Note: the PDK is modified. The flow below ran on ASAP7 with modified .lib files, in which the cells' delays, pin capacitances and power were randomly rescaled. The results are therefore not those of the original ASAP7. The other PDK files (.lef, .gds, wire RC) are unchanged.

<file path="src/rtl/pipe_stage_skid.sv">
// Inter-stage pipeline register: control + payload, valid/ready, optional one-entry skid.
// Latency 1 cycle; SKID=1 registers in_ready and absorbs one stall, SKID=0 passes out_ready through.
module pipe_stage_skid #(
    parameter int               CTRL_W      = 8,
    parameter int               DATA_W      = 80,
    parameter logic [CTRL_W-1:0] CTRL_BUBBLE = '0,
    parameter bit               SKID        = 1'b1
) (
    input  logic              clk,
    input  logic              reset,
    input  logic              flush,
    input  logic              in_valid,
    output logic              in_ready,
    input  logic [CTRL_W-1:0] in_ctrl,
    input  logic [DATA_W-1:0] in_data,
    output logic              out_valid,
    input  logic              out_ready,
    output logic [CTRL_W-1:0] out_ctrl,
    output logic [DATA_W-1:0] out_data,
    output logic [1:0]        occupancy
);

    typedef enum logic [1:0] {
        EMPTY = 2'd0,
        ONE   = 2'd1,
        TWO   = 2'd2
    } state_t;

    state_t state_q, state_d;

    logic              in_fire, out_fire;
    logic              ld_main_in, ld_main_skid, ld_skid, clr_main;
    logic [CTRL_W-1:0] main_ctrl, skid_ctrl;
    logic [DATA_W-1:0] main_data, skid_data;

    assign in_fire  = in_valid & in_ready;
    assign out_fire = out_valid & out_ready;

    always_ff @(posedge clk or posedge reset) begin
        if (reset) begin
            state_q <= EMPTY;
        end else begin
            state_q <= state_d;
        end
    end

    always_comb begin
        state_d = state_q;
        if (flush) begin
            state_d = EMPTY;
        end else begin
            case (state_q)
                EMPTY:   if (in_fire) state_d = ONE;
                ONE: begin
                    if (in_fire && !out_fire)      state_d = TWO;
                    else if (!in_fire && out_fire) state_d = EMPTY;
                end
                TWO:     if (out_fire) state_d = ONE;
                default: state_d = EMPTY;
            endcase
        end
    end

    always_comb begin
        ld_main_in   = 1'b0;
        ld_main_skid = 1'b0;
        ld_skid      = 1'b0;
        clr_main     = 1'b0;
        out_valid    = (state_q != EMPTY);
        occupancy    = 2'd0;
        case (state_q)
            EMPTY: begin
                ld_main_in = in_fire;
            end
            ONE: begin
                occupancy  = 2'd1;
                ld_main_in = in_fire & out_fire;
                ld_skid    = in_fire & ~out_fire;
                clr_main   = ~in_fire & out_fire;
            end
            TWO: begin
                occupancy    = 2'd2;
                ld_main_skid = out_fire;
            end
            default: ;
        endcase
    end

    generate
        if (SKID) begin : g_skid_rdy
            // Computed from next state so in_ready never depends on out_ready combinationally.
            logic in_ready_q;
            always_ff @(posedge clk or posedge reset) begin
                if (reset) begin
                    in_ready_q <= 1'b1;
                end else begin
                    in_ready_q <= (state_d != TWO);
                end
            end
            assign in_ready = in_ready_q;
        end else begin : g_pass_rdy
            assign in_ready = (state_q == EMPTY) | out_ready;
        end
    endgenerate

    // Payload is never cleared after reset; only ctrl is forced to a bubble so decoders stay safe.
    always_ff @(posedge clk or posedge reset) begin
        if (reset) begin
            main_ctrl <= CTRL_BUBBLE;
            main_data <= '0;
            skid_ctrl <= CTRL_BUBBLE;
            skid_data <= '0;
        end else if (flush) begin
            main_ctrl <= CTRL_BUBBLE;
            skid_ctrl <= CTRL_BUBBLE;
        end else begin
            if (ld_main_in) begin
                main_ctrl <= in_ctrl;
                main_data <= in_data;
            end else if (ld_main_skid) begin
                main_ctrl <= skid_ctrl;
                main_data <= skid_data;
            end else if (clr_main) begin
                main_ctrl <= CTRL_BUBBLE;
            end
            if (ld_skid) begin
                skid_ctrl <= in_ctrl;
                skid_data <= in_data;
            end
        end
    end

    assign out_ctrl = main_ctrl;
    assign out_data = main_data;

endmodule
</file>
<file path="config.mk">
export PLATFORM = asap7
export DESIGN_NAME = pipe_stage_skid
export DESIGN_NICKNAME = d
export VERILOG_FILES = /design/src/rtl/pipe_stage_skid.sv
export SDC_FILE = /design/constraint.sdc
export NUM_CORES = 1
export LEC_CHECK = 0
export BC_NLDM_LIB_FILES = /design/modified/asap7sc7p5t_AO_RVT_FF_nldm_211120.lib /design/modified/asap7sc7p5t_INVBUF_RVT_FF_nldm_220122.lib /design/modified/asap7sc7p5t_OA_RVT_FF_nldm_211120.lib /design/modified/asap7sc7p5t_SIMPLE_RVT_FF_nldm_211120.lib /design/modified/asap7sc7p5t_SEQ_RVT_FF_nldm_220123.lib
export BUFFER_PORTS_ARGS = -buffer_cell BUFx2_ASAP7_75t_R
export CAP_MARGIN = 10
export CORE_ASPECT_RATIO = 1.25
export CORE_MARGIN = 0.5
export CORE_UTILIZATION = 58
export CORNER = BC
export CTS_BUF_LIST = BUFx4_ASAP7_75t_R
export CTS_CLUSTER_DIAMETER = 20
export DETAILED_ROUTE_END_ITERATION = 12
export GPL_TIMING_DRIVEN = 0
export PLACE_DENSITY_LB_ADDON = 0.08
export SYNTH_ARGS = -nofsm -noshare
export SYNTH_HDL_FRONTEND = slang
export SYNTH_SLANG_ARGS = --single-unit
</file>
<file path="constraint.sdc">
# times in ps, capacitances in fF
create_clock -name clk -period 820 [get_ports clk]
set_input_delay 82 -clock clk [delete_from_list [all_inputs] [get_ports clk]]
set_output_delay 82 -clock clk [all_outputs]
set_load 2 [all_outputs]
</file>
<file path="asap7_excerpts/config.mk">
# From asap7/config.mk (excerpt)
# A value set with ?= is a default, which the design's own settings replace.
export DONT_USE_CELLS          = *x1p*_ASAP7* *xp*_ASAP7*
export DONT_USE_CELLS          += SDF* ICG*
export IO_PLACER_H             ?= M4
export IO_PLACER_V             ?= M5
export PLACE_DENSITY ?= 0.60
export MIN_ROUTING_LAYER       ?= M2
export MIN_CLK_ROUTING_LAYER   ?= M4
export MAX_ROUTING_LAYER       ?= M7
</file>
<file path="asap7_excerpts/tech.lef">
# From asap7/lef/asap7_tech_1x_201209.lef (excerpt)
LAYER M2
  TYPE ROUTING ;
  DIRECTION HORIZONTAL ;
  WIDTH 0.018 ;
  PITCH 0.045 0.036 ;
END M2
LAYER M3
  TYPE ROUTING ;
  DIRECTION VERTICAL ;
  PITCH 0.036 ;
  WIDTH 0.018 ;
END M3
LAYER M4
  TYPE ROUTING ;
  DIRECTION HORIZONTAL ;
  PITCH 0.048 ;
  WIDTH 0.024 ;
END M4
LAYER M5
  TYPE ROUTING ;
  DIRECTION VERTICAL ;
  PITCH 0.048 ;
  WIDTH 0.024 ;
END M5
LAYER M6
  TYPE ROUTING ;
  DIRECTION HORIZONTAL ;
  PITCH 0.064 ;
  WIDTH 0.032 ;
END M6
LAYER M7
  TYPE ROUTING ;
  DIRECTION VERTICAL ;
  PITCH 0.064 ;
  WIDTH 0.032 ;
  TYPE ROUTING ;
  DIRECTION VERTICAL ;
END M7
# From asap7/lef/asap7sc7p5t_28_R_1x_220121a.lef (excerpt)
SITE asap7sc7p5t
  CLASS CORE ;
  SIZE 0.054 BY 0.270 ;
END asap7sc7p5t
</file>
<file path="asap7_excerpts/setRC.tcl">
# From asap7/setRC.tcl (excerpt)
# Resistance in kohm and capacitance in fF, per um of wire. Final timing uses extracted values instead.
set_layer_rc -layer M2 -resistance 4.62311E-02 -capacitance 1.84542E-01
set_layer_rc -layer M3 -resistance 3.63251E-02 -capacitance 1.53955E-01
set_layer_rc -layer M4 -resistance 2.03083E-02 -capacitance 1.89434E-01
set_layer_rc -layer M5 -resistance 1.93005E-02 -capacitance 1.71593E-01
set_layer_rc -layer M6 -resistance 1.18619E-02 -capacitance 1.76146E-01
set_layer_rc -layer M7 -resistance 1.25311E-02 -capacitance 1.47030E-01
set_wire_rc -signal -resistance 3.23151E-02 -capacitance 1.73323E-01
set_wire_rc -clock -resistance 5.13971E-02 -capacitance 1.44549E-01
</file>
<file path="asap7_excerpts/modified/cells.lib">
/* modified .lib (not the original values) */
/* An excerpt, not the whole library; the values are the modified ones that the flow read. It holds,
   for a selection of cell families, the type with the most total area after synthesis of run 1.
   Some cells of the worst setup path after layout of run 1 are included. Some of that path's arcs
   have their delay table, with only the index points near the path's slews and loads. Further
   tables are examples, with their first few index points only. Units and nominal conditions, the
   same in each file, are given once. Everything else is left out. */
/* /design/modified/asap7sc7p5t_AO_RVT_FF_nldm_211120.lib (modified) */
library (asap7sc7p5t_AO_RVT_FF_nldm_211120) {
  delay_model : table_lookup;
  capacitive_load_unit (1,ff);
  leakage_power_unit : "1pW";
  time_unit : "1ps";
  voltage_unit : "1V";
  input_threshold_pct_fall : 50;
  input_threshold_pct_rise : 50;
  nom_voltage : 0.77;
  output_threshold_pct_fall : 50;
  output_threshold_pct_rise : 50;
  slew_lower_threshold_pct_fall : 10;
  slew_lower_threshold_pct_rise : 10;
  slew_upper_threshold_pct_fall : 90;
  slew_upper_threshold_pct_rise : 90;
  lu_table_template (delay_template_7x7_x1) {
    variable_1 : input_net_transition;
    variable_2 : total_output_net_capacitance;
  }
  cell (AO21x1_ASAP7_75t_R) {
    area : 0.08748;
    leakage_power () {
      value : 86.936;
    }
    pin (Y) {
      direction : output;
      function : "(A1 * A2) + (B)";
      max_capacitance : 46.08;
      timing () {
        related_pin : "A1";
        timing_sense : positive_unate;
        timing_type : combinational;
        cell_rise (delay_template_7x7_x1) {
          index_1 ("5, 10, 20");
          index_2 ("0.72, 1.44");
          values ( \
            "13.9052, 16.4704", \
            "14.8953, 17.4647", \
            "16.5346, 19.151" \
          );
        }
      }
    }
    pin (A1) {
      direction : input;
      capacitance : 0.582808;
    }
    pin (A2) {
      direction : input;
      capacitance : 0.596123;
    }
    pin (B) {
      direction : input;
      capacitance : 0.596395;
    }
  }
}
/* /design/modified/asap7sc7p5t_INVBUF_RVT_FF_nldm_220122.lib (modified) */
library (asap7sc7p5t_INVBUF_RVT_FF_nldm_211120) {
  lu_table_template (delay_template_7x7_x1) {
    variable_1 : input_net_transition;
    variable_2 : total_output_net_capacitance;
  }
  cell (BUFx2_ASAP7_75t_R) {
    area : 0.0729;
    leakage_power () {
      value : 78.2807;
    }
    pin (Y) {
      direction : output;
      function : "A";
      max_capacitance : 92.16;
    }
    pin (A) {
      direction : input;
      capacitance : 0.784777;
    }
  }
  cell (BUFx6f_ASAP7_75t_R) {
    area : 0.1458;
    pin (Y) {
      direction : output;
      function : "A";
      max_capacitance : 184.32;
      timing () {
        related_pin : "A";
        timing_sense : positive_unate;
        timing_type : combinational;
        cell_rise (delay_template_7x7_x1) {
          index_1 ("40, 80, 160");
          index_2 ("11.52, 23.04");
          values ( \
            "27.047, 33.2843", \
            "32.462, 38.7091", \
            "39.2179, 45.572" \
          );
        }
      }
    }
    pin (A) {
      direction : input;
      capacitance : 1.8131;
    }
  }
  cell (INVx1_ASAP7_75t_R) {
    area : 0.04374;
    leakage_power () {
      value : 27.3976;
    }
    pin (Y) {
      direction : output;
      function : "!A";
      max_capacitance : 46.08;
      timing () {
        related_pin : "A";
        timing_sense : negative_unate;
        timing_type : combinational;
        cell_rise (delay_template_7x7_x1) {
          index_1 ("5, 10, 20");
          index_2 ("0.72, 1.44, 2.88");
          values ( \
            "5.76583, 7.9582, 12.2512", \
            "7.40664, 9.8251, 14.0988", \
            "9.7287, 12.9412, 18.0032" \
          );
        }
      }
    }
    pin (A) {
      direction : input;
      capacitance : 0.786273;
    }
  }
}
/* /design/modified/asap7sc7p5t_OA_RVT_FF_nldm_211120.lib (modified) */
library (asap7sc7p5t_OA_RVT_FF_nldm_211120) {
  lu_table_template (delay_template_7x7_x1) {
    variable_1 : input_net_transition;
    variable_2 : total_output_net_capacitance;
  }
  power_lut_template (power_template_7x7_x1) {
    variable_1 : input_transition_time;
    variable_2 : total_output_net_capacitance;
  }
  cell (OA211x2_ASAP7_75t_R) {
    area : 0.11664;
    leakage_power () {
      value : 58.2311;
    }
    pin (Y) {
      direction : output;
      function : "(A1 * B * C) + (A2 * B * C)";
      max_capacitance : 92.16;
      internal_power () {
        related_pin : "C";
        when : "(!A1 * A2 * B)";
        rise_power (power_template_7x7_x1) {
          index_1 ("5, 10, 20");
          index_2 ("1.44, 2.88, 5.76");
          values ( \
            "0.200753, 0.206001, 0.214079", \
            "0.198891, 0.203962, 0.212109", \
            "0.196581, 0.200864, 0.203362" \
          );
        }
      }
    }
    pin (A1) {
      direction : input;
      capacitance : 0.481638;
    }
    pin (A2) {
      direction : input;
      capacitance : 0.507673;
    }
    pin (B) {
      direction : input;
      capacitance : 0.388945;
    }
    pin (C) {
      direction : input;
      capacitance : 0.398062;
    }
  }
  cell (OA21x2_ASAP7_75t_R) {
    area : 0.10206;
    pin (Y) {
      direction : output;
      function : "(A1 * B) + (A2 * B)";
      max_capacitance : 92.16;
      timing () {
        related_pin : "A2";
        timing_sense : positive_unate;
        timing_type : combinational;
        cell_rise (delay_template_7x7_x1) {
          index_1 ("20, 40");
          index_2 ("1.44, 2.88");
          values ( \
            "25.5008, 28.8436", \
            "30.4242, 33.8542" \
          );
        }
      }
    }
    pin (A1) {
      direction : input;
      capacitance : 0.550338;
    }
    pin (A2) {
      direction : input;
      capacitance : 0.577156;
    }
    pin (B) {
      direction : input;
      capacitance : 0.566326;
    }
  }
}
/* /design/modified/asap7sc7p5t_SIMPLE_RVT_FF_nldm_211120.lib (modified) */
library (asap7sc7p5t_SIMPLE_RVT_FF_nldm_250407) {
  lu_table_template (delay_template_7x7) {
    variable_1 : input_net_transition;
    variable_2 : total_output_net_capacitance;
  }
  power_lut_template (power_template_7x7) {
    variable_1 : input_transition_time;
    variable_2 : total_output_net_capacitance;
  }
  cell (AND2x2_ASAP7_75t_R) {
    area : 0.08748;
    cell_leakage_power : 51.1781;
    leakage_power () {
      value : 51.1781;
    }
    pin (Y) {
      direction : output;
      function : "(A * B)";
      max_capacitance : 92.16;
    }
    pin (A) {
      direction : input;
      capacitance : 0.537251;
    }
    pin (B) {
      direction : input;
      capacitance : 0.54816;
    }
  }
  cell (AND4x1_ASAP7_75t_R) {
    area : 0.10206;
    pin (Y) {
      direction : output;
      function : "(A * B * C * D)";
      max_capacitance : 46.08;
      timing () {
        related_pin : "D";
        timing_sense : positive_unate;
        timing_type : combinational;
        cell_fall (delay_template_7x7) {
          index_1 ("40, 80");
          index_2 ("0.72, 1.44");
          values ( \
            "28.1754, 30.9795", \
            "36.1088, 39.0709" \
          );
        }
      }
    }
    pin (A) {
      direction : input;
      capacitance : 0.62471;
    }
    pin (B) {
      direction : input;
      capacitance : 0.583166;
    }
    pin (C) {
      direction : input;
      capacitance : 0.581505;
    }
    pin (D) {
      direction : input;
      capacitance : 0.598553;
    }
  }
  cell (NAND2x1_ASAP7_75t_R) {
    area : 0.08748;
    cell_leakage_power : 73.0228;
    leakage_power () {
      value : 73.0228;
    }
    pin (Y) {
      direction : output;
      function : "(!A) + (!B)";
      max_capacitance : 46.08;
      internal_power () {
        related_pin : "B";
        rise_power (power_template_7x7) {
          index_1 ("5, 10, 20");
          index_2 ("0.72, 1.44");
          values ( \
            "0.204604, 0.223698", \
            "0.186611, 0.203177", \
            "0.18025, 0.19016" \
          );
        }
      }
    }
    pin (A) {
      direction : input;
      capacitance : 0.981872;
    }
    pin (B) {
      direction : input;
      capacitance : 0.9833;
    }
  }
  cell (NAND2x2_ASAP7_75t_R) {
    area : 0.1458;
    pin (Y) {
      direction : output;
      function : "(!A) + (!B)";
      max_capacitance : 92.16;
      timing () {
        related_pin : "B";
        timing_sense : negative_unate;
        timing_type : combinational;
        cell_rise (delay_template_7x7) {
          index_1 ("10, 20, 40");
          index_2 ("11.52, 23.04");
          values ( \
            "29.0443, 49.4521", \
            "33.5559, 54.0176", \
            "42.699, 63.2599" \
          );
        }
      }
    }
    pin (A) {
      direction : input;
      capacitance : 1.91017;
    }
    pin (B) {
      direction : input;
      capacitance : 2.0218;
    }
  }
  cell (NOR2x1_ASAP7_75t_R) {
    area : 0.08748;
    cell_leakage_power : 38.0745;
    leakage_power () {
      value : 38.0745;
    }
    pin (Y) {
      direction : output;
      function : "(!A * !B)";
      max_capacitance : 46.08;
      timing () {
        related_pin : "A";
        timing_sense : negative_unate;
        timing_type : combinational;
        cell_fall (delay_template_7x7) {
          index_1 ("80, 160");
          index_2 ("0.72, 1.44, 2.88, 5.76");
          values ( \
            "29.9828, 36.3935, 47.3055, 64.9922", \
            "39.5704, 47.8538, 62.0033, 85.3459" \
          );
        }
      }
    }
    pin (A) {
      direction : input;
      capacitance : 1.24196;
    }
    pin (B) {
      direction : input;
      capacitance : 1.25878;
    }
  }
  cell (OR4x1_ASAP7_75t_R) {
    area : 0.10206;
    cell_leakage_power : 46.4373;
    leakage_power () {
      value : 46.4373;
    }
    pin (Y) {
      direction : output;
      function : "(A) + (B) + (C) + (D)";
      max_capacitance : 46.08;
      timing () {
        related_pin : "A";
        timing_sense : positive_unate;
        timing_type : combinational;
        cell_rise (delay_template_7x7) {
          index_1 ("5, 10, 20");
          index_2 ("0.72, 1.44, 2.88");
          values ( \
            "10.4719, 12.634, 16.689", \
            "11.9681, 14.1329, 18.1997", \
            "14.0306, 16.2386, 20.34" \
          );
        }
      }
    }
    pin (A) {
      direction : input;
      capacitance : 0.762039;
    }
    pin (B) {
      direction : input;
      capacitance : 0.711828;
    }
    pin (C) {
      direction : input;
      capacitance : 0.710307;
    }
    pin (D) {
      direction : input;
      capacitance : 0.731314;
    }
  }
  cell (TIEHIx1_ASAP7_75t_R) {
    area : 0.04374;
    cell_leakage_power : 0.726471;
    leakage_power () {
      value : 0.726471;
    }
    pin (H) {
      direction : output;
      function : "1";
    }
  }
}
/* /design/modified/asap7sc7p5t_SEQ_RVT_FF_nldm_220123.lib (modified) */
library (asap7sc7p5t_SEQ_RVT_FF_nldm_220123) {
  lu_table_template (delay_template_7x7) {
    variable_1 : input_net_transition;
    variable_2 : total_output_net_capacitance;
  }
  power_lut_template (passive_power_template_7x1) {
    variable_1 : input_transition_time;
  }
  cell (DFFASRHQNx1_ASAP7_75t_R) {
    area : 0.37908;
    leakage_power () {
      value : 198.298;
    }
    pin (QN) {
      direction : output;
      function : "IQN";
      max_capacitance : 46.08;
      timing () {
        related_pin : "CLK";
        timing_sense : non_unate;
        timing_type : rising_edge;
        cell_rise (delay_template_7x7) {
          index_1 ("10, 20, 40, 80");
          index_2 ("2.88, 5.76, 11.52, 23.04");
          values ( \
            "83.7084, 100.641, 129.516, 183.272", \
            "88.4469, 105.385, 134.249, 188.006", \
            "95.3214, 112.258, 141.111, 194.901", \
            "104.328, 121.255, 150.123, 203.798" \
          );
        }
      }
    }
    pin (CLK) {
      direction : input;
      capacitance : 0.4629;
      internal_power () {
        when : "(!D * !RESETN * !SETN * !QN)";
        rise_power (passive_power_template_7x1) {
          index_1 ("5, 10, 20");
          values ( \
            "0.29436, 0.290101, 0.285975" \
          );
        }
      }
    }
    pin (D) {
      direction : input;
      capacitance : 0.573555;
    }
    pin (RESETN) {
      direction : input;
      capacitance : 0.738676;
    }
    pin (SETN) {
      direction : input;
      capacitance : 1.0713;
    }
    ff (IQN,IQNN) {
      clear : "!SETN";
      clocked_on : "CLK";
      next_state : "!D";
      preset : "!RESETN";
    }
  }
}
</file>
The following results are with the modified .lib, not the original.
## Word-level counts from Yosys, hierarchy flattened

Cells that the tools add are included.

- Bits in registers: 179
- Latch bits: 0
- Memory bits (read-only): 0
- Output and inout port bits: 92
- Memory bits (writable): 0
- Input port bits: 93
- Logic and storage cells: 47
- Memories: 0

- Shifts and indexed selects: 0
- Mux-type cells: 19
- Add/subtract/negate cells: 0
- Bitwise logic cells: 8
- Reduce and logical (&&, ||, !) cells: 11
- Eq/ne operators: 3
- Divide/modulo/power cells: 0
- Multiply operators: 0
- Order comparisons: 0

Operators by type and width:

| operator | number |
|---|---|
| two-way mux 80 bit | 2 |
| two-way mux 8 bit | 6 |
| two-way mux 2 bit | 5 |
| one-hot mux 2 bit (3 select lines) | 1 |
| nonzero test 2 bit | 3 |
| AND 1 bit | 5 |
| one-hot mux 2 bit (2 select lines) | 1 |
| AND reduction 2 bit | 2 |
| nonzero test 4 bit | 1 |
| two-way mux 1 bit | 3 |
| NOT 1 bit | 3 |
| == test 2 x 1 -> 1 bit, second input constant | 1 |
| == test 2 bit, second input constant | 1 |
| logical AND 1 bit | 2 |
| logical NOT 1 bit | 2 |
| logical NOT 2 bit | 1 |
| inequality test 2 bit, second input constant | 1 |
| one-hot mux 1 bit (2 select lines) | 1 |

## Longest topological paths before layout

Gate-level depths: netlist of run 1.

- Depth after elaboration: 8
- Gate-level depth with buffers: 8
- Mapped depth without buffers: 5

## Worst setup path after synthesis of run 1

Ideal clock, no wire load.

- Path kind: register to register
- Start: register state_q[0]
- End: register main_data[65] (netlist: out_data[65])
- Setup time: 25.9 ps
- Stages on the path, launching flop included: 9
- Path slack: 505.6 ps
- Data arrival time: 288.5 ps
- Cells stage by stage: DFFASRHQNx1 -> NOR2x1 -> OR4x1 -> BUFx3 -> BUFx4f -> BUFx4f -> NAND2x1 -> OA211x2 -> AO21x1

- Cells in the longest elaborated chain, start to end: 6
- Elaborated cells on any way between the ends: 11
- Classes of those cells: eq/ne (2); mux (3); bitwise (2); reduce/logical (4)

RTL lines:

| what | RTL line | text |
|---|---|---|
| start: declaration | 29 | `state_t state_q, state_d;` |
| start signal: assignment | 43 | `state_q <= state_d;` |
| nonzero test 2 bit | 69 | `out_valid = (state_q != EMPTY);` |
| AND 1 bit | 37 | `assign out_fire = out_valid & out_ready;` |
| AND 1 bit | 77 | `ld_main_in = in_fire & out_fire;` |
| one-hot mux 1 bit (2 select lines) | 71 | `case (state_q)` |
| nonzero test 2 bit (no line) | n/a |  |
| AND reduction 2 bit (no line) | n/a |  |
| end signal: assignment | 119 | `main_data <= in_data;` |
| end signal: assignment | 122 | `main_data <= skid_data;` |
| end: declaration | 34 | `logic [DATA_W-1:0] main_data, skid_data;` |

Several ways; a longest one is shown, not always the timed one.
A chain may end at the register's enable or synchronous reset.

## Final worst setup path of run 1

- Start: register state_q[0]
- End: register skid_data[13]

- Cells in the longest elaborated chain, start to end: 6
- Elaborated cells on any way between the ends: 7
- Classes of those cells: eq/ne (1); mux (1); bitwise (3); reduce/logical (2)

RTL lines:

| what | RTL line | text |
|---|---|---|
| nonzero test 2 bit | 69 |  |
| AND 1 bit | 37 |  |
| NOT 1 bit | 78 | `ld_skid = in_fire & ~out_fire;` |
| AND 1 bit | 78 |  |
| two-way mux 1 bit (*) | 71 |  |
| AND reduction 2 bit (no line) (*) | n/a |  |
| end signal: assignment | 128 | `skid_data <= in_data;` |
| end: declaration | 34 |  |

Every way passes the cells marked *; elsewhere a longest branch is shown, timed or not.

## The excerpt's cells in the synthesized netlist of run 1

Instances and area:

| library cell | number | area of all instances (µm²) |
|---|---|---|
| DFFASRHQNx1 | 179 | 67.855 |
| NAND2x1 | 162 | 14.172 |
| OA211x2 | 82 | 9.564 |
| OA21x2 | 84 | 8.573 |
| AO21x1 | 89 | 7.786 |
| INVx1 | 104 | 4.549 |
| BUFx2 | 41 | 2.989 |
| AND2x2 | 10 | 0.875 |
| NOR2x1 | 10 | 0.875 |
| BUFx6f | 2 | 0.292 |
| OR4x1 | 2 | 0.204 |
| NAND2x2 | 1 | 0.146 |
| AND4x1 | 1 | 0.102 |
| TIEHIx1 | 1 | 0.044 |
| types not in the excerpt (6) | 26 | 3.062 |
| all cells | 794 | 121.087 |

## Worst setup path after layout of run 1, arc by arc

Extracted parasitics: loads include the wires, and delays are computed at the effective capacitance, not at the whole load.

- Path kind: register to register
- Clock arrival at the launching flip-flop: 70.1 ps

Arcs:

| library cell | timing arc | edge in and out | wire delay to the input (ps) | slew at the input (ps) | output load (fF) | arc delay (ps) | arrival at the output (ps) |
|---|---|---|---|---|---|---|---|
| DFFASRHQNx1 | CLK->QN | rise->rise | 0.0 | 25.4 | 6.12 | 108.6 | 178.8 |
| NOR2x1 | A->Y | rise->fall | 1.0 | 82.2 | 2.12 | 41.8 | 221.6 |
| AND4x1 | D->Y | fall->fall | 0.1 | 48.3 | 1.01 | 30.9 | 252.6 |
| BUFx3 | A->Y | fall->fall | 0.1 | 12.2 | 11.63 | 26.1 | 278.8 |
| NAND2x2 | B->Y | fall->rise | 1.3 | 28.0 | 11.82 | 36.5 | 316.6 |
| BUFx6f | A->Y | rise->rise | 3.0 | 58.8 | 12.57 | 29.7 | 349.3 |
| BUFx2 | A->Y | rise->rise | 0.8 | 20.5 | 7.62 | 29.5 | 379.6 |
| OA21x2 | A2->Y | rise->rise | 1.3 | 31.0 | 1.07 | 27.3 | 408.2 |

- Data arrival time: 408.3 ps
- Required time: 867.3 ps
- Path slack: 459.0 ps

The following results are with the modified .lib, not the original.
==> metrics.csv, run 1 <==
metric;value;unit
outcome;finished clean;
gpl congestion;0.563;
Setup violations, final;0;
DPL Wire Length;1.73;mm
fill count;1109;
Critical Path End Type;flip-flop;
Post-CTS Setup Inserts;0;
GRT overflow;0;
Reg power frac;46.2;%
post-synthesis simple-gate area fraction;13.8;%
routed via count;8562;
Internal Power;0.541;mW
register area share after synthesis;56.0;%
Clock Skews;5.62;ps
vias in the first global route;8265;
Reg2Reg Setup Slack;459;ps
Ys Warns;1;
adder-cell area share of the yosys netlist;0;%
num rows;59;
crit path max fanout;10;
Fmax;2770;MHz
Root Buffer;BUFx4;
GRT Util Overall;12.3;%
sw frac;34.6;%
# DRC;0;
Arr. time, crit path;408;ps
first-pass GRT wire length;3.85;mm
post-synthesis sequential element count;179;
post-route ant nets;0;
MaxCap Viol Count;0;
starting density of the core;59.1;%
Port Buf Inserts;184;
Worst-Skew Late Latency;72;ps
Core Util, Final;73.3;%
HP Class;input port to asynchronous set/reset pin;
Multi-input gate area;44.2;um^2
DR WL/cell;1.83;um
num ports;185;
post-synthesis cell type count;20;
pin count of the biggest net entering global routing;53;
cts bufs inserted;17;
NetSw;0.286;mW
Num Clock Sinks;179;
Clock Power Share;22.6;%
CTS clk-pin slew, worst paths;25;ps
crit path kind;flip-flop to flip-flop;
initial DRC count;177;
CTS tree;built;
final hold violations;0;
Mapped Area;121;um^2
static leakage;64.3;nW
RSZ-0062 raised after global routing;false;
Hold-fix buffers, CTS;0;
compound-cell area share of the yosys netlist;22.7;%
cts repair resizes;0;
largest family of logic cells by synthesized area;compound AO/OA/AOI/OAI gates;
Die Width;13.9;um
logic gate share of total power;31.2;%
Cells after Synth;794;
drt total wl;2.40;mm
WP data required;867;ps
Reg2Reg Depth;7;
die footprint;239;um^2
VDD IR-drop max;1.74;mV
startpoint types;flip-flop;
deepest clock path buffer count;2;
n_diodes;0;
Slew headroom;67.6;%
syn_area_per_cell;0.153;um^2
H-tree depth;4;
DR pass1 iterations;4;
Period minus WS final;361;ps
layout net count;1271;
DR vias/cell;6.54;
PD cells;5510;mW/mm^2
sum of negative setup slack;0;ps
Area Growth Syn to Fin;23.9;%
core footprint;205;um^2
Slew Viols, Final;0;
Sequential Area;67.9;um^2
Final period util;44.0;%
XOR/XNOR share of the synthesized area;0;%
die height;17.2;um
layout cell share with drive strength beyond 1;38.6;%
Worst Tran Pin Value;104;ps
## synthesized netlist by cell type
master,number,area (um^2)
OR4x1,2,0.204
AND4x1,1,0.102
BUFx4f,2,0.233
NAND2x2,1,0.146
TIEHIx1,1,0.0437
INVx1,104,4.55
AOI21x1,1,0.117
NAND2x1,162,14.2
AO21x1,89,7.79
BUFx3,11,0.962
OA21x2,84,8.57
DFFASRHQNx1,179,67.9
AND2x2,10,0.875
BUFx2,41,2.99
AO222x2,8,1.40
AND3x1,2,0.175
BUFx6f,2,0.292
OR3x1,2,0.175
NOR2x1,10,0.875
OA211x2,82,9.56
## power by group through the flow
stage               sequential, mW  clock [mW]  combinational (mW)
finish                       0.382       0.187               0.258
global route                 0.385       0.198               0.270
CTS                          0.382       0.188               0.258
detailed placement           0.390           0               0.256
global placement             0.395           0               0.251
floorplan                    0.390           0               0.185
## placed cells by master, fill, tap and decap left out, types with 2 or more instances in the layout
master / count
OR3x1: 2
BUFx6f: 2
OA211x2: 82
INVx4: 4
INVx6: 2
AO21x1: 89
INVx5: 2
BUFx4: 19
NAND2x1: 162
BUFx24: 3
BUFx4f: 2
NOR2x1: 10
AO222x2: 8
OA21x2: 84
TIEHIx1: 179
BUFx3: 11
INVx2: 4
AND3x1: 2
AND2x2: 10
INVx1: 104
OR4x1: 2
DFFASRHQNx1: 179
BUFx2: 225
## final timing paths
| path | endpoint | startpoint |
|---|---|---|
| max | skid_data[13] | state_q[0] |
| min | skid_data[35] | reset |
| max reg2reg | skid_data[13] | state_q[0] |
| min reg2reg | out_data[72] | out_data[72] |
| max in group asynchronous | in_ready | reset |
| min in group clk | skid_data[52] | in_data[52] |
## per-stage QoR
step / instance area (um^2) / power, mW / hold WS (ps) / setup slack (ps) / instances
final: 150 / 0.826 / 7.69 / 459 / 1309
after global routing: 150 / 0.853 / 4.93 / 450 / 1309
after CTS: 150 / 0.828 / 8.33 / 462 / 1309
after detailed placement: 147 / 0.646 / 74.0 / 471 / 1277
after global placement: 146 / 0.645 / 73.8 / 36.2 / 1274
after floorplan: 129 / 0.576 / 77.6 / 194 / 972
## kinds of logic after synthesis
| group | count (synthesis) |
|---|---|
| flip-flops | 179 |
| other | 1 |
| buffers and inverters | 160 |
| AO/OA/AOI/OAI | 264 |
| AND/OR/NAND/NOR | 190 |
## critical path, cell delays in order, from the launching register on
cell and delay (ps):
DFFASRHQNx1 109, NOR2x1 42, AND4x1 31, BUFx3 26
NAND2x2 37, BUFx6f 30, BUFx2 30, OA21x2 27
## layout make-up
class	count	share of cell area (%)
tie	179	5.22
timing repair buffer	187	9.81
tap	118	2.29
sequential	179	45.2
inverter	104	3.05
buffer	56	2.98
clock buffer	19	1.29
multi-input combinational	454	29.4
clock inverter	13	0.709
## state kept, by name, indices dropped and copies added, names as in the netlist
register   count
in_ready       1
out_data      80
out_ctrl       8
skid_data     80
skid_ctrl      8
state_q        2
## per-layer routing
layer	wire length [um]	GRT usage, %	up-vias
M7	0	0	-
M6	0	0	0
M5	76	3.41	0
M4	279	3.59	100
M3	1230	25.2	599
M2	814	28.8	4662
M1	-	-	3201
No activity file was read; power rests on OpenSTA's default activity.
==> inputs of run 2 (changes only) <==
- clock period: 820 -> 365 ps (I/O delays scaled with it)
The following results are with the modified .lib, not the original.
==> run 2 against run 1 <==
Compared with the run above: routed wire length rose by 13%; combinational power rose by 150%; setup slack got worse by 440 ps; register-to-register slack got worse by 440 ps; largest cell class unchanged; first-iteration DRC count rose by 16%; via count rose by 16%.
==> metrics.csv, run 2 (synthesized netlist as in run 1, its figures left out) <==
metric;value;unit
Clock Power Share;21.7;%
Worst path slowest cell;DFFASRHQNx1;
commonest cells after routing, fill and taps aside;BUFx2 (442), DFFASRHQNx1 (179), TIEHIx1 (179);
final total power;1.92;mW
final worst slack;21.6;ps
Worst R2R Start;state_q[1];
n_diodes;0;
gpl congestion;0.563;
Core Util, Final;80.9;%
hold slack;2.03;ps
crit path max fanout;10;
M4 routed WL;323;um
most common cell after layout, fill and taps aside;BUFx2;
Final period util;94.1;%
Die Width;13.9;um
core footprint;205;um^2
VDD IR-drop max;4.21;mV
Area Growth Syn to Fin;36.7;%
starting density of the core;59.1;%
deepest clock path buffer count;2;
sum of negative setup slack;0;ps
die height;17.2;um
post-route cell area;166;um^2
Worst Tran Pin Value;158;ps
M2 WL;881;um
H-tree depth;4;
M3 wire length;1.42;mm
Worst path max stage delay;107;ps
die footprint;239;um^2
Post-DP Area;147;um^2
cts bufs inserted;17;
HP Class;input port to asynchronous set/reset pin;
initial DRC count;205;
GRT Util Overall;13.7;%
vias in the first global route;9103;
static leakage;72.6;nW
NetSw;0.668;mW
CTS tree;built;
Fmax;2910;MHz
routed via count;9926;
RSZ-0062 raised after global routing;false;
CP cell instances;INVx1 -> OR4x1 -> BUFx3 -> AOI21x1 -> BUFx2 -> OA211x2 -> AO21x1;
Reg power frac;44.9;%
Clock Skews;5.54;ps
sw frac;34.9;%
layout cell share with drive strength beyond 1;48.0;%
CP bufs+invs;3;
Port Buf Inserts;184;
DR vias/cell;6.50;
pin count of the biggest net entering global routing;78;
Root Buffer;BUFx4;
startpoint types;flip-flop;
Worst-Skew Late Latency;70;ps
dpl cells;1276;
Reg2Reg Setup Slack;22;ps
Arr. time, crit path;392;ps
pre-CTS WS;16.3;ps
GRT overflow;0;
Internal Power;1.25;mW
WP data required;414;ps
FF-to-FF End;out_data[69];
Slew headroom;50.5;%
first-pass GRT wire length;4.29;mm
layout net count;1489;
non-filler instance count after layout;1527;
crit path kind;flip-flop to flip-flop;
DPL Wire Length;1.70;mm
Setup violations, final;0;
num rows;59;
MaxCap Viol Count;0;
num ports;185;
CTS clk-pin slew, worst paths;27;ps
Period minus WS final;343;ps
final hold violations;0;
DR pass1 iterations;4;
PD cells;11600;mW/mm^2
Reg2Reg Depth;7;
post-route ant nets;0;
Num Clock Sinks;179;
drt total wl;2.71;mm
cts repair resizes;0;
Critical Path End Type;flip-flop;
Slew Viols, Final;0;
# DRC;0;
Top delay family on crit path;flip-flops;
DR WL/cell;1.77;um
outcome;finished clean;
logic gate share of total power;33.5;%
## run 2: changes by cell type in the layout (fill, tap and decap cells not counted)
cell,previous run,this run
BUFx2,225,442
INVx2,4,1
INVx3,1,4
BUFx3,11,13
INVx6,2,0
BUFx24,3,2
BUFx4,19,18
INVx1,104,105
INVx4,4,5
INVx5,2,3
## run 2: tightest hold or removal path, stage by stage
cell    delay, ps
BUFx2          13
BUFx2          15
BUFx2          17
INVx4          10
BUFx24         25
## run 2: area by class of cell
| cell class | instances | area [um^2] |
|---|---|---|
| sequential | 179 | 67.9 |
| timing repair buffer | 405 | 30.3 |
| clock buffer | 18 | 1.84 |
| tie | 179 | 7.83 |
| multi-input combinational | 454 | 44.2 |
| inverter | 104 | 4.59 |
| tap | 118 | 3.44 |
| clock inverter | 14 | 1.09 |
| fill | 960 | 39.2 |
| buffer | 56 | 4.48 |
## run 2: metal layers
layer,vias to the layer above,GRT usage [%],share of wire (%)
M7,-,0,0
M6,0,0,0
M5,0,3.56,3.2
M4,135,3.39,12
M3,826,28.6,52
M2,5328,31.7,33
M1,3637,-,-
## run 2: timing repair
action	in CTS	in global routing
hold endpoints to repair	224	30
hold buffers	188	29
setup buffers	0	2
setup endpoints to repair	0	139
## run 2: worst max-delay path by stage
stage | depth (start not counted) | start | to
2_1_floorplan | 8 | state_q[0] | out_data[65]
3_3_place_gp | 2 | reset | in_ready
3_5_place_dp | 7 | state_q[0] | skid_data[30]
4_1_cts | 7 | state_q[0] | skid_data[12]
5_1_grt | 7 | state_q[1] | out_data[69]
6_report | 7 | state_q[1] | out_data[69]
## run 2: power groups by stage
stage | combinational, mW | sequential (mW) | clock [mW]
after floorplan | 0.417 | 0.870 | 0
after global placement | 0.564 | 0.880 | 0
after detailed placement | 0.574 | 0.875 | 0
after CTS | 0.625 | 0.859 | 0.415
after global routing | 0.669 | 0.867 | 0.437
final | 0.642 | 0.859 | 0.415
